### config.mk
export PLATFORM = asap7
export DESIGN_NAME = alu_issue_ctrl_flat
export DESIGN_NICKNAME = d
export VERILOG_FILES = /design/src/rtl/alu_issue_ctrl_if.sv /design/src/rtl/alu_issue_ctrl.sv /design/src/flat_wrapper.sv
export SDC_FILE = /design/constraint.sdc
export NUM_CORES = 1
export LEC_CHECK = 0
export ABC_CLOCK_PERIOD_IN_PS = 180
export BUFFER_PORTS_ARGS = -buffer_cell BUFx2_ASAP7_75t_R
export CELL_PAD_IN_SITES_DETAIL_PLACEMENT = 2
export CELL_PAD_IN_SITES_GLOBAL_PLACEMENT = 2
export CORE_MARGIN = 1
export CORE_UTILIZATION = 36
export CORNER = BC
export CTS_BUF_LIST = BUFx4_ASAP7_75t_R BUFx8_ASAP7_75t_R
export DETAILED_ROUTE_END_ITERATION = 7
export PLACE_DENSITY = 0.81
export SLEW_MARGIN = 20
export SYNTH_ARGS = -nofsm -noshare
export SYNTH_HDL_FRONTEND = slang
export SYNTH_SLANG_ARGS = --single-unit
### constraint.sdc
# times in ps, capacitances in fF
create_clock -name clk -period 180 [get_ports clk]
set_input_delay 27 -clock clk [delete_from_list [all_inputs] [get_ports clk]]
set_output_delay 27 -clock clk [all_outputs]
set_load 5 [all_outputs]
### src/rtl/alu_issue_ctrl_if.sv
// rtl/alu_issue_ctrl_if.sv - instruction handshake, ALU op/A/B/S/coms and writeback bus
interface alu_issue_ctrl_if #(
    parameter int DW = 16
);
    logic          instr_valid;
    logic [15:0]   instr;
    logic          instr_ready;
    logic [3:0]    alu_op;
    logic [DW-1:0] alu_a;
    logic [DW-1:0] alu_b;
    logic [DW-1:0] alu_s;
    logic          alu_coms;
    logic          wb_valid;
    logic [2:0]    wb_addr;
    logic [DW-1:0] wb_data;

    // The controller is the slave of the instruction stream and drives the ALU/writeback side.
    modport slave (
        input  instr_valid, instr, alu_s, alu_coms,
        output instr_ready, alu_op, alu_a, alu_b, wb_valid, wb_addr, wb_data
    );

    modport master (
        output instr_valid, instr, alu_s, alu_coms,
        input  instr_ready, alu_op, alu_a, alu_b, wb_valid, wb_addr, wb_data
    );
endinterface

### src/rtl/alu_issue_ctrl.sv
// rtl/alu_issue_ctrl.sv - serialized issue controller: decode, register-file read, ALU drive, writeback
module alu_issue_ctrl #(
    parameter int DW   = 16,
    parameter int NREG = 8
) (
    input  logic          clk,
    input  logic          rst,
    alu_issue_ctrl_if.slave bus,
    output logic          illegal,
    output logic          busy,
    input  logic [2:0]    dbg_addr,
    output logic [DW-1:0] dbg_data
);

    typedef enum logic [1:0] {
        S_IDLE   = 2'd0,
        S_DECODE = 2'd1,
        S_EXEC   = 2'd2,
        S_WB     = 2'd3
    } state_t;

    localparam logic [3:0] OP_ADD = 4'b0011;
    localparam logic [3:0] OP_SLT = 4'b1010;
    localparam logic [3:0] OP_SOE = 4'b1011;
    localparam logic [3:0] OP_LDI = 4'b1100;

    state_t        state;
    state_t        state_next;
    logic [15:0]   ir;
    logic [DW-1:0] rf [NREG];

    logic [3:0]    opc;
    logic [2:0]    rd;
    logic [2:0]    rs;
    logic [2:0]    rt;
    logic [7:0]    imm;
    logic          is_ldi;
    logic          is_illegal;
    logic          is_cmp;
    logic [DW-1:0] rs_data;
    logic [DW-1:0] rt_data;
    logic          accept;

    assign opc        = ir[15:12];
    assign rd         = ir[11:9];
    assign rs         = ir[8:6];
    assign rt         = ir[5:3];
    assign imm        = ir[7:0];
    assign is_ldi     = (opc == OP_LDI);
    assign is_illegal = (opc > OP_LDI);
    assign is_cmp     = (opc == OP_SLT) || (opc == OP_SOE);

    // R0 is hardwired to zero on every read path.
    assign rs_data  = (rs == 3'd0) ? '0 : rf[rs];
    assign rt_data  = (rt == 3'd0) ? '0 : rf[rt];
    assign dbg_data = (dbg_addr == 3'd0) ? '0 : rf[dbg_addr];

    assign accept = bus.instr_valid && (state == S_IDLE);

    always_comb begin
        state_next      = state;
        bus.instr_ready = 1'b0;
        illegal         = 1'b0;
        busy            = (state != S_IDLE);
        case (state)
            S_IDLE: begin
                bus.instr_ready = !rst;
                if (bus.instr_valid && !rst) begin
                    state_next = S_DECODE;
                end
            end
            S_DECODE: begin
                if (is_illegal) begin
                    illegal    = !rst;
                    state_next = S_IDLE;
                end else begin
                    state_next = S_EXEC;
                end
            end
            S_EXEC:  state_next = S_WB;
            S_WB:    state_next = S_IDLE;
            default: state_next = S_IDLE;
        endcase
    end

    always_ff @(posedge clk) begin
        if (rst) begin
            state        <= S_IDLE;
            ir           <= '0;
            bus.alu_op   <= '0;
            bus.alu_a    <= '0;
            bus.alu_b    <= '0;
            bus.wb_valid <= 1'b0;
            bus.wb_addr  <= '0;
            bus.wb_data  <= '0;
            for (int i = 0; i < NREG; i++) begin
                rf[i] <= '0;
            end
        end else begin
            state        <= state_next;
            bus.wb_valid <= (state == S_EXEC);
            case (state)
                S_IDLE: begin
                    if (accept) begin
                        ir <= bus.instr;
                    end
                end
                S_DECODE: begin
                    // An illegal opcode leaves the ALU operands exactly as they were.
                    if (!is_illegal) begin
                        if (is_ldi) begin
                            bus.alu_op <= OP_ADD;
                            bus.alu_a  <= {{(DW-8){1'b0}}, imm};
                            bus.alu_b  <= '0;
                        end else begin
                            bus.alu_op <= opc;
                            bus.alu_a  <= rs_data;
                            bus.alu_b  <= rt_data;
                        end
                    end
                end
                S_EXEC: begin
                    bus.wb_addr <= rd;
                    bus.wb_data <= is_cmp ? {{(DW-1){1'b0}}, bus.alu_coms} : bus.alu_s;
                end
                S_WB: begin
                    if (rd != 3'd0) begin
                        rf[rd] <= bus.wb_data;
                    end
                end
                default: ;
            endcase
        end
    end

endmodule

### src/flat_wrapper.sv
// flat-port wrapper written by rule: the top's interface ports become plain ports
module alu_issue_ctrl_flat 
#(
    parameter int DW   = 16,
    parameter int NREG = 8
)
  (clk, rst, illegal, busy, dbg_addr, dbg_data, bus_instr_valid, bus_instr, bus_alu_s, bus_alu_coms, bus_instr_ready, bus_alu_op, bus_alu_a, bus_alu_b, bus_wb_valid, bus_wb_addr, bus_wb_data);
  alu_issue_ctrl_if #(.DW(DW)) bus_i ();
  input  logic clk;
  input  logic rst;
  output logic illegal;
  output logic busy;
  input  logic [2:0] dbg_addr;
  output logic [DW-1:0] dbg_data;
  input wire logic [$bits(bus_i.instr_valid)-1:0] bus_instr_valid;
  input wire logic [$bits(bus_i.instr)-1:0] bus_instr;
  input wire logic [$bits(bus_i.alu_s)-1:0] bus_alu_s;
  input wire logic [$bits(bus_i.alu_coms)-1:0] bus_alu_coms;
  output wire logic [$bits(bus_i.instr_ready)-1:0] bus_instr_ready;
  output wire logic [$bits(bus_i.alu_op)-1:0] bus_alu_op;
  output wire logic [$bits(bus_i.alu_a)-1:0] bus_alu_a;
  output wire logic [$bits(bus_i.alu_b)-1:0] bus_alu_b;
  output wire logic [$bits(bus_i.wb_valid)-1:0] bus_wb_valid;
  output wire logic [$bits(bus_i.wb_addr)-1:0] bus_wb_addr;
  output wire logic [$bits(bus_i.wb_data)-1:0] bus_wb_data;
  assign bus_i.instr_valid = bus_instr_valid;
  assign bus_i.instr = bus_instr;
  assign bus_i.alu_s = bus_alu_s;
  assign bus_i.alu_coms = bus_alu_coms;
  assign bus_instr_ready = bus_i.instr_ready;
  assign bus_alu_op = bus_i.alu_op;
  assign bus_alu_a = bus_i.alu_a;
  assign bus_alu_b = bus_i.alu_b;
  assign bus_wb_valid = bus_i.wb_valid;
  assign bus_wb_addr = bus_i.wb_addr;
  assign bus_wb_data = bus_i.wb_data;
  alu_issue_ctrl #(.DW(DW), .NREG(NREG)) u_core (.clk(clk), .rst(rst), .bus(bus_i), .illegal(illegal), .busy(busy), .dbg_addr(dbg_addr), .dbg_data(dbg_data));
endmodule
==> results by group, run 1 <==
STA
  – Slew headroom: 0.647
  – Final Cycle Share: 1.26
  – Worst slew pin tran: about 110 ps
  – PnR worst setup slack: -46.7 ps
  – Hold Fails Final Rpt: 0
  – Worst Skew: between 6 and 7 ps
  – Setup TNS Final: -4032 ps
  – Slew Limit Fails: 0
  – Crit path time final: approximately 230 ps
  – F_max: between 4000 and 5000 MHz
  – RSZ-0062 raised after global routing: true
  – Final setup viols: 180

Yosys
  – Synthesized area: ~160 sq um
  – Sequential cell area fraction in the yosys report: 0.358
  – Cells after Synth: around 1300
  – Synth area leader: DFFHQNx1
  – Avg Inst Size Synth: ~0.12 sq um
  – Post-synth top area share: 0.358
  – Netlist cell types: 31
  – Warnings, synthesis: 1
  – Synth Net Count: 1304
  – #FFs+latches synth: ~190
  – Synth top area cells: DFFHQNx1 (36%), OAI21x1 (7.2%), OR3x1 (6.7%)

Worst setup path
  – Delay-heaviest family, CP: compound AO/OA/AOI/OAI gates
  – Worst path max stage delay: roughly 48 ps
  – Largest fanout on the critical path: 3
  – Crit path capture type: output pin
  – FF-to-FF setup slack: -31 ps
  – Critical path class: reg2out
  – Worst Path Buf+Inv: 2
  – Critical Path Slowest Stage Cell: DFFHQNx1
  – CP Launch Type: flip-flop
  – Crit path required time: around 150 ps
  – Crit path DAT: 200 ps
  – CP Cell Sequence: INVx2 > OA211x2 > AO21x1 > OA21x2 > BUFx6f

Finish
  – Synth-to-Final Area Change: 22.5%
  – Layout cell share with drive strength beyond 1: 0.424
  – N_diodes: 0
  – Most frequent cells in the layout: DFFHQNx1 (189), BUFx2 (160), INVx1 (133)
  – Leading cell type in the layout, fill and taps excluded: DFFHQNx1
  – Nets: 1581

GRT
  – Remaining Overflow, GRT: 0
  – Global Route Usage Sum: 0.122
  – Vias in the first global route: 12800
  – Largest net degree at the start of global routing: 57
  – First-pass GRT wire length: 7820 um

Run
  – Max Cap Viol: 0

Detailed routing
  – WL per Instance: between 3 and 4 um
  – Drt total wl: 5740 um
  – Via count: ~14000
  – Initial DRT Pass Iterations: 4
  – Drt initial violations: around 330
  – Vias per Instance: 8.12
  – Remaining antenna violation count: 0
  – # DRC: 0

Power
  – Pwr dens: 19400 nW/um^2
  – Clock power frac: 0.304
  – P_leak: about 140 nW
  – P_sw: ~0.0012 W
  – Int Pwr: ~0.0026 W
  – Max VDD drop: about 6.3 mV
  – Switch share: 0.310
  – Sequential share of power: 0.456
  – Part of the power in combinational logic: 0.240

Clock network
  – Clk slew on worst S/H paths: 21 ps
  – Skew-Pair Late Insertion Delay: between 60 and 70 ps
  – Longest Clk Path Bufs: 2
  – Root Buffer: BUFx4
  – Clk sinks: around 190
  – H-tree levels: 4
  – Num CTS Buffers: 17
  – CTS tree: done

Placement
  – RD Place Congestion: ~0.60
  – Post-DP HPWL: ~3500 um
  – Pre-CTS setup slack: -16.9 ps
  – IO Port Bufs: between 100 and 150

Die
  – Die H: ~23 um
  – Initial Util: 0.366
  – Core box area: around 430 sq um
  – FP Rows: 76
  – I/O pin total: 114
  – Die area: about 520 sq um
  – Die width: 22.8 um

Min path
  – Min-Delay Path Class: in2reg

Outcome
  – Failing checks: negative setup slack
  – Outcome: finished with violations
==> routing by layer <==
layer  wire length (um)  up-vias  GRT usage
M1                    -     4966          -
M2                 2110     7821      0.271
M3                 2900      924      0.260
M4                  553      151     0.0324
M5                  172        4     0.0238
M6                    9        0          0
M7                    0        -          0
==> through the flow <==
step                cell area (sq um)   util  power, W  cells  hold slack [ps]
global placement                  170  0.400   0.00252   1519             39.5
floorplan                         156      -   0.00236   1265             37.6
detailed placement                170  0.400   0.00253   1519             39.5
finish                            192  0.449   0.00372   1707             6.32
CTS                               187  0.439   0.00367   1679             3.75
global route                      192  0.449   0.00379   1707             4.66
==> synthesized netlist by cell type, drive strengths merged <==
cell / number
NOR2: 39
DFFHQN: 192
OA211: 69
BUF: 120
OR2: 1
INV: 147
AND4: 7
NAND2: 66
OA21: 48
AOI22: 32
AO21: 115
AO211: 1
NOR3: 1
AO31: 8
OR3: 121
AND3: 22
OR4: 5
AO221: 32
AOI21: 17
AOI211: 1
OAI21: 96
AOI221: 2
OA31: 1
AO32: 34
AND2: 88
==> power by group through the flow <==
stage	Sequential, W	Clock, W	Combinational [W]
2_1_floorplan	0.00174	0	0.000616
3_3_place_gp	0.00175	0	0.000771
3_5_place_dp	0.00175	0	0.000778
4_1_cts	0.00169	0.00113	0.000852
5_1_grt	0.00170	0.00118	0.000918
6_report	0.00169	0.00113	0.000894
==> registers in the layout (all words and copies together) (netlist names), named ones only <==
name	flops
u_core.bus.alu_a	16
u_core.bus.alu_b	16
u_core.bus.alu_op	4
u_core.bus.wb_addr	3
u_core.bus.wb_data	16
u_core.bus.wb_valid	1
u_core.ir	16
u_core.rf	112
u_core.state	2
==> worst register-to-register path: cells and delay by family, from the launching register on <==
kind,cells,stage delay (ps)
simple gates,2,63
buf+inv,4,68
flops,1,49
compound gates,1,15
==> kinds of logic after synthesis <==
kind of cell,share of synthesized area
flip-flops,0.358
buffers and inverters,0.108
AO/OA/AOI/OAI,0.335
AND/OR/NAND/NOR,0.198
==> final cells by class <==
class	instances	area (sq um)
sequential	192	56.0
multi-input combinational	807	84.1
timing repair buffer	377	35.7
inverter	147	6.65
tap	152	4.43
clock inverter	13	1.46
clock buffer	19	3.18
fill	2723	235
==> repair_timing <==
action	CTS	global route
pin swaps	45	69
gates resized for setup	86	63
setup endpoints to repair	54	187
hold buffers	66	0
setup buffers	59	19
cloned	3	11
hold endpoints to repair	42	0
==> worst paths after layout <==
check,from,endpoint,cells past startpoint
setup reg to reg,u_core.state[0],u_core.rf[6][2],7
hold reg to reg,u_core.bus.alu_op[0],u_core.bus.alu_op[0],1
hold / removal,bus_instr[9],u_core.ir[9],4
setup / recovery,u_core.rf[1][0],dbg_data[0],5
Note: power is estimated with default switching activity, not from simulation.
==> run 2: changes to the inputs <==
--- a/config.mk
+++ b/config.mk
@@ -10,11 +10,10 @@
 export CELL_PAD_IN_SITES_DETAIL_PLACEMENT = 2
 export CELL_PAD_IN_SITES_GLOBAL_PLACEMENT = 2
 export CORE_MARGIN = 1
-export CORE_UTILIZATION = 36
+export CORE_UTILIZATION = 35
 export CORNER = BC
-export CTS_BUF_LIST = BUFx4_ASAP7_75t_R BUFx8_ASAP7_75t_R
 export DETAILED_ROUTE_END_ITERATION = 7
-export PLACE_DENSITY = 0.81
+export PLACE_DENSITY = 0.8
 export SLEW_MARGIN = 20
 export SYNTH_ARGS = -nofsm -noshare
 export SYNTH_HDL_FRONTEND = slang
==> constraint.sdc (replaced) <==
# times in ps, capacitances in fF
create_clock -name clk -period 180 [get_ports clk]
set_input_delay 36 -clock clk [delete_from_list [all_inputs] [get_ports clk]]
set_output_delay 36 -clock clk [all_outputs]
set_load 2 [all_outputs]
==> run 2 against run 1 <==
The flow still finishes with violations (negative setup slack). Core utilization fell by 1.0 points. Critical path depth did not move. Non-clock buffer count fell by 13. Register-to-register slack improved by 8 ps. Count of clock-buffer cells in the layout rose by 2. First-iteration DRC count rose by 8.9%. Design area rose by 0.25%. Clock power rose by 35%. Flip-flop and latch count did not move. Sequential power barely moved.
==> results by group, run 2 (same netlist as run 1, synthesis figures left out) <==
Power
  – Pwr dens: 21200 nW/um^2 (+9.2%)
  – Max VDD drop: 6.78 mV (+6.9%)
  – Total power: 0.00407 W (+9.4%)
  – P_leak: 141 nW (-0.20%)

Worst setup path
  – Worst Path Buf+Inv: 2 (unchanged)
  – CP Launch Type: flip-flop
  – Crit path DAT: 196 ps (-3 ps)
  – Crit path from: u_core.rf[4][1]
  – Critical Path Slowest Stage Cell: DFFHQNx1
  – R2R Path Start: u_core.state[1]
  – Crit path required time: 144 ps (-9 ps)
  – Worst path max stage delay: 46 ps (-2 ps)
  – CP Cell Sequence: INVx1 > OA211x2 > OR3x1 > OA21x2 > BUFx3
  – Crit path capture type: output pin
  – Delay-heaviest family, CP: flip-flops
  – Critical path class: reg2out
  – Largest fanout on the critical path: 4 (+1)

GRT
  – Remaining Overflow, GRT: 0 (unchanged)
  – First-pass GRT wire length: 7770 um (-0.58%)
  – Global Route Usage Sum: 0.119 (-0.00255)
  – Largest net degree at the start of global routing: 51 (-11%)
  – Vias in the first global route: 12800 (-0.40%)

STA
  – Slew headroom: 0.675 (+0.0274)
  – Slew Limit Fails: 0 (unchanged)
  – Setup TNS Final: -2558 ps (+1474 ps)
  – Crit path time final: 232 ps (+5.58 ps)
  – Worst slew pin tran: 104 ps (-8.78 ps)
  – PnR worst setup slack: -52.3 ps (-5.58 ps)
  – Hold Fails Final Rpt: 0 (unchanged)
  – Worst Skew: 5.08 ps (-1.72 ps)
  – F_max: 4300 MHz (-2.4%)
  – Final Cycle Share: 1.29 (+0.0310)
  – RSZ-0062 raised after global routing: true
  – Final setup viols: 175 (-2.8%)

Clock network
  – Num CTS Buffers: 17 (unchanged)
  – Clk slew on worst S/H paths: 15 ps (-7 ps)
  – Root Buffer: BUFx4
  – Clk sinks: 192 (unchanged)
  – Skew-Pair Late Insertion Delay: 66 ps (+2 ps)
  – H-tree levels: 4 (unchanged)
  – CTS tree: done
  – Longest Clk Path Bufs: 2 (unchanged)

Detailed routing
  – Remaining antenna violation count: 0 (unchanged)
  – Vias per Instance: 8.17 (+0.55%)
  – WL per Instance: 3.31 um (-1.6%)
  – # DRC: 0 (unchanged)
  – Initial DRT Pass Iterations: 5 (+1)
  – Via count: 13900 (-0.036%)
  – Drt initial violations: 356 (+8.9%)
  – Drt total wl: 5620 um (-2.1%)

Die
  – Die width: 23.1 um (+1.3%)
  – Core box area: 438 sq um (+2.6%)
  – Die H: 23.1 um (+1.3%)
  – FP Rows: 77 (+1.3%)
  – Initial Util: 0.357 (-0.00940)
  – Die area: 535 sq um (+2.6%)
  – I/O pin total: 114 (unchanged)

Run
  – Max Cap Viol: 0 (unchanged)

Finish
  – Most flops, register: u_core.rf
  – Fin area: 192 sq um (+0.25%)
  – Max reg flops: 112 (unchanged)
  – N_diodes: 0 (unchanged)
  – Util after Layout: 0.439 (-0.0104)
  – Final non-filler cell total: 1697 (-0.59%)
  – Most frequent cells in the layout: DFFHQNx1 (188), BUFx3 (156), BUFx2 (150)
  – Layout cell share with drive strength beyond 1: 0.418 (-0.00578)
  – Nets: 1569 (-0.76%)
  – Synth-to-Final Area Change: 22.9%
  – Leading cell type in the layout, fill and taps excluded: DFFHQNx1

Outcome
  – Failing checks: negative setup slack
  – Outcome: finished with violations

Placement
  – Placed cell area: 172 sq um (+0.94%)
  – RD Place Congestion: 0.619 (+2.6%)
  – Post-DP HPWL: 3610 um (+3.7%)
  – Cells after DPL: 1536 (+1.1%)
  – IO Port Bufs: 113 (unchanged)

Min path
  – Min-Delay Path Class: in2reg
  – Hold path start: bus_alu_s[12]
## run 2: cell types whose count changed in the layout (fill, tap and decap cells not counted), moves of 3 or more
cell,delta
AND2x2,-3
AND2x4,+3
BUFx10,+16
BUFx2,-10
BUFx24,+4
BUFx3,+24
BUFx6f,-28
BUFx8,-17
INVx2,-4
## run 2: path summary, 6_finish.rpt
check | to | slack [ps] | cells past startpoint
max | dbg_data[1] | -52 | 5
min | u_core.bus.wb_data[12] | 7 | 4
max reg2reg | u_core.rf[7][12] | -22 | 6
min reg2reg | u_core.bus.alu_b[2] | 44 | 2
## run 2: cell type report
cell class                      count  area [sq um]
Clock buffer                       21          4.80
Clock inverter                     11          2.26
Fill cell                        2696           246
Inverter                          147          6.66
Multi-Input combinational cell    808          84.3
Sequential cell                   192          56.0
Tap cell                          154          4.49
Timing Repair Buffer              364          33.4
## run 2: layer usage
layer  global-route usage  wire [um]  up-vias
M6                      0          0        0
M2                  0.269       2110     7894
M1                      -          -     4945
M4                 0.0269        519      138
M3                  0.253       2840      884
M5                 0.0260        150        0
M7                      0          0        -
## run 2: power breakdown
group | switching (W) | internal, W
clock | 0.000715 | 0.000813
sequential | 0.0000320 | 0.00166
combinational | 0.000448 | 0.000396
total | 0.00119 | 0.00287
## run 2: worst register-to-register path, stage by stage (launching register included)
cell      delay (ps)
DFFHQNx1          43
BUFx6f            18
BUFx12f           14
OR4x1             38
OR3x2             39
BUFx6f            20
OAI21x1           18
## run 2: stage by stage
stage               hold WS, ps  worst slack (ps)
floorplan                  37.6              2.38
global placement           39.7             -30.9
CTS                      0.0181             -58.3
finish                     7.36             -52.3
detailed placement         39.5             -31.5
global route               2.64             -59.9
## run 2: repair_timing
action                                 4_1_cts  5_1_grt
hold buffers                                57        2
setup endpoints to repair                   50      175
gates resized for setup                     47       50
setup buffers                               37       26
pin swaps                                   20       45
cloned                                       2        7
endpoints found under the hold margin       42        4
==> run 3: changes to the inputs <==
--- a/config.mk
+++ b/config.mk
@@ -5,15 +5,16 @@
 export SDC_FILE = /design/constraint.sdc
 export NUM_CORES = 1
 export LEC_CHECK = 0
+export ABC_AREA = 1
 export ABC_CLOCK_PERIOD_IN_PS = 180
 export BUFFER_PORTS_ARGS = -buffer_cell BUFx2_ASAP7_75t_R
 export CELL_PAD_IN_SITES_DETAIL_PLACEMENT = 2
 export CELL_PAD_IN_SITES_GLOBAL_PLACEMENT = 2
 export CORE_MARGIN = 1
-export CORE_UTILIZATION = 35
+export CORE_UTILIZATION = 36
 export CORNER = BC
 export DETAILED_ROUTE_END_ITERATION = 7
-export PLACE_DENSITY = 0.8
+export PLACE_DENSITY = 0.82
 export SLEW_MARGIN = 20
 export SYNTH_ARGS = -nofsm -noshare
 export SYNTH_HDL_FRONTEND = slang
==> run 3 against run 2 <==
The flow still finishes with violations (negative setup slack). Count of clock-buffer cells in the layout stayed put. Clock skew grew 3.2 ps. Synthesized cell count grew 5.8%. Register-to-register slack gained 8 ps. Critical path type unchanged.
==> results by group, run 3 <==
Yosys
  – Post-synth ARST share: 0 (unchanged)
  – Warnings, synthesis: 1 (unchanged)
  – Largest family of logic cells by synthesized area: compound AO/OA/AOI/OAI gates
  – Sequential cell area fraction in the yosys report: 0.334 (-0.0238)
  – Post-synthesis adder-cell area fraction: 0 (unchanged)
  – Cells after Synth: 1338 (+5.8%)
  – #FFs+latches synth: 192 (unchanged)
  – Avg Inst Size Synth: 0.125 sq um (+1.3%)
  – Synth area leader: DFFHQNx1
  – Simple-Gate Fraction of Synth Area: 0.200 (+0.00208)
  – Top post-synthesis cells by count: OAI21x1 (197), DFFHQNx1 (192), NOR2x1 (157)
  – Synth Net Count: 1377 (+5.6%)
  – Post-synth top area share: 0.334 (-0.0238)
  – Area fraction in compound gates after synthesis: 0.381 (+0.0458)
  – Xor-xnor portion of the synthesized cell area: 0 (unchanged)
  – Most used DFF post-synth: DFFHQNx1
  – Count leader, synth: OAI21x1
  – Synth top area cells: DFFHQNx1 (33%), OAI21x1 (14%), AOI21x1 (9.3%)
  – Synthesized area: 167 sq um (+7.1%)
  – Netlist cell types: 31 (unchanged)

Power
  – Pwr dens: 20800 nW/um^2 (-2.0%)
  – Part of the power in combinational logic: 0.211 (+0.004)
  – Max VDD drop: 9.24 mV (+36%)
  – Clock power frac: 0.411 (+0.036)
  – P_sw: 0.00141 W (+18%)
  – Sequential share of power: 0.378 (-0.039)
  – P_leak: 157 nW (+11%)
  – Switch share: 0.309 (+0.0153)
  – Int Pwr: 0.00314 W (+9.4%)

Clock network
  – Clk sinks: 192 (unchanged)
  – Skew-Pair Late Insertion Delay: 66 ps (about the same)
  – CTS tree: done
  – Num CTS Buffers: 17 (unchanged)
  – Clk slew on worst S/H paths: 13 ps (about the same)
  – H-tree levels: 4 (unchanged)
  – Longest Clk Path Bufs: 2 (unchanged)
  – Root Buffer: BUFx8

GRT
  – Global Route Usage Sum: 0.119 (-0.000195)
  – Largest net degree at the start of global routing: 41 (-20%)
  – First-pass GRT wire length: 8100 um (+4.2%)
  – Remaining Overflow, GRT: 0 (unchanged)
  – Vias in the first global route: 13300 (+4.1%)

STA
  – Slew Limit Fails: 0 (unchanged)
  – Final setup viols: 96 (-45%)
  – RSZ-0062 raised after global routing: true
  – Hold WS: 2.48 ps (-4.88 ps)
  – PnR worst setup slack: -44.2 ps (+8.09 ps)
  – F_max: 4460 MHz (+3.6%)
  – Slew headroom: 0.753 (+0.0784)
  – Crit path time final: 224 ps (-8.09 ps)
  – Worst Skew: 8.28 ps (+3.20 ps)
  – Final Cycle Share: 1.25 (-0.0449)
  – Worst slew pin tran: 79.0 ps (-25.1 ps)
  – Hold Fails Final Rpt: 0 (unchanged)

Worst setup path
  – R2R Path Start: u_core.state[0]
  – Critical path class: reg2out
  – Crit path required time: 144 ps (about the same)
  – CP Launch Type: flip-flop
  – CP Cell Sequence: AO21x1 > AO21x1 > NAND2x1 > OA21x2 > BUFx3
  – Critical Path Slowest Stage Cell: DFFHQNx1
  – Delay-heaviest family, CP: compound AO/OA/AOI/OAI gates
  – Crit path DAT: 188 ps (-8 ps)
  – Crit path from: u_core.rf[3][5]
  – Worst Path Buf+Inv: 1 (-1)
  – Crit path capture type: output pin
  – Worst path max stage delay: 43 ps (-4 ps)
  – Most used cell, CP: AO21x1
  – Largest fanout on the critical path: 2 (-2)

Min path
  – Min-Delay Path Class: in2reg
  – Hold path start: bus_instr[5]

Finish
  – Leading cell type in the layout, fill and taps excluded: BUFx3
  – Layout cell share with drive strength beyond 1: 0.378 (-0.0404)
  – Max reg flops: 112 (unchanged)
  – N_diodes: 0 (unchanged)
  – Most flops, register: u_core.rf
  – Util after Layout: 0.478 (+0.0394)
  – Synth-to-Final Area Change: 30.9%
  – Most frequent cells in the layout: BUFx3 (251), OAI21x1 (197), DFFHQNx1 (166)
  – Nets: 1735 (+11%)

Detailed routing
  – Drt initial violations: 194 (-46%)
  – Via count: 14200 (+2.3%)
  – Drt total wl: 5840 um (+3.9%)
  – # DRC: 0 (unchanged)
  – Remaining antenna violation count: 0 (unchanged)
  – WL per Instance: 3.13 um (-5.5%)
  – Vias per Instance: 7.60 (-7.0%)
  – Initial DRT Pass Iterations: 4 (-1)

Placement
  – IO Port Bufs: 113 (unchanged)
  – RD Place Congestion: 0.592 (-4.3%)
  – Post-DP HPWL: 3970 um (+10%)

Die
  – FP Rows: 79 (+2.6%)
  – I/O pin total: 114 (unchanged)
  – Core box area: 458 sq um (+4.7%)
  – Die area: 555 sq um (+3.8%)
  – Initial Util: 0.365 (+0.00820)
  – Die width: 23.6 um (+1.9%)
  – Die H: 23.6 um (+1.9%)

Outcome
  – Outcome: finished with violations
  – Failing checks: negative setup slack

Run
  – Max Cap Viol: 0 (unchanged)
run 3: cell types whose count changed in the layout (fill, tap and decap cells not counted), moves of 63 or more:
cell,before,now
AOI21x1,17,133
AND2x2,83,14
BUFx3,156,251
NOR2x1,36,149
OAI21x1,96,197
OR3x1,116,1
OA211x2,69,6
run 3: worst paths after layout:
check,end,slack (ps),cells past startpoint
worst max-delay path,dbg_data[5],-44,5
worst min-delay path,u_core.ir[5],2,3
worst max register to register,u_core.rf[2][10],-14,9
worst min register to register,u_core.rf[1][8],36,1
run 3: power by group through the flow:
stage	Combinational, W	Sequential [W]	Clock, W
6_report	0.000961	0.00172	0.00187
2_1_floorplan	0.000604	0.00177	0
3_5_place_dp	0.000816	0.00177	0
4_1_cts	0.000893	0.00172	0.00187
3_3_place_gp	0.000808	0.00177	0
5_1_grt	0.000997	0.00172	0.00193
run 3: layout make-up:
type | instances | area [sq um]
clock buffer | 21 | 6.37
clock inverter | 10 | 1.85
fill | 2845 | 239
inverter | 139 | 6.91
multi-input combinational | 908 | 101
sequential | 192 | 56.4
tap | 158 | 4.61
timing repair buffer | 438 | 41.5
run 3: through the flow:
stage               power [W]  setup slack [ps]  TNS (ps)  std cells  instance area [sq um]
floorplan             0.00237             -2.58     -50.7       1338                    168
global placement      0.00258             -20.9      -268       1703                    193
detailed placement    0.00259             -22.4      -318       1703                    193
CTS                   0.00448             -40.1      -687       1827                    211
global route          0.00465             -48.6     -1692       1866                    219
finish                0.00455             -44.2     -1192       1866                    219
run 3: layer usage:
metal  up-vias  global-route usage  routed length [um]
M1        5176                   -                   -
M2        8082               0.283                2300
M7           -                   0                   0
M4          94              0.0297                 551
M5           0              0.0223                 116
M3         826               0.242                2870
M6           0                   0                   0
run 3: timing repair:
action,CTS,global route
endpoints found under the hold margin,22,2
hold buffers,24,1
endpoints found under the setup margin,105,171
setup buffers,68,35
resized for setup,105,81
pin swaps,36,72
cloned,1,6
run 3: cell families after synthesis:
family | Yosys count
buffers and inverters | 238
AND/OR/NAND/NOR | 351
AO/OA/AOI/OAI | 557
flip-flops | 192
run 3: worst register-to-register path, stage by stage (launching register included):
cell	delay, ps
DFFHQNx1	41
BUFx3	19
BUFx6f	14
NOR2x2	9
BUFx3	15
AND2x4	18
NAND3x2	16
NAND2x2	15
BUFx6f	19
OAI22x1	14
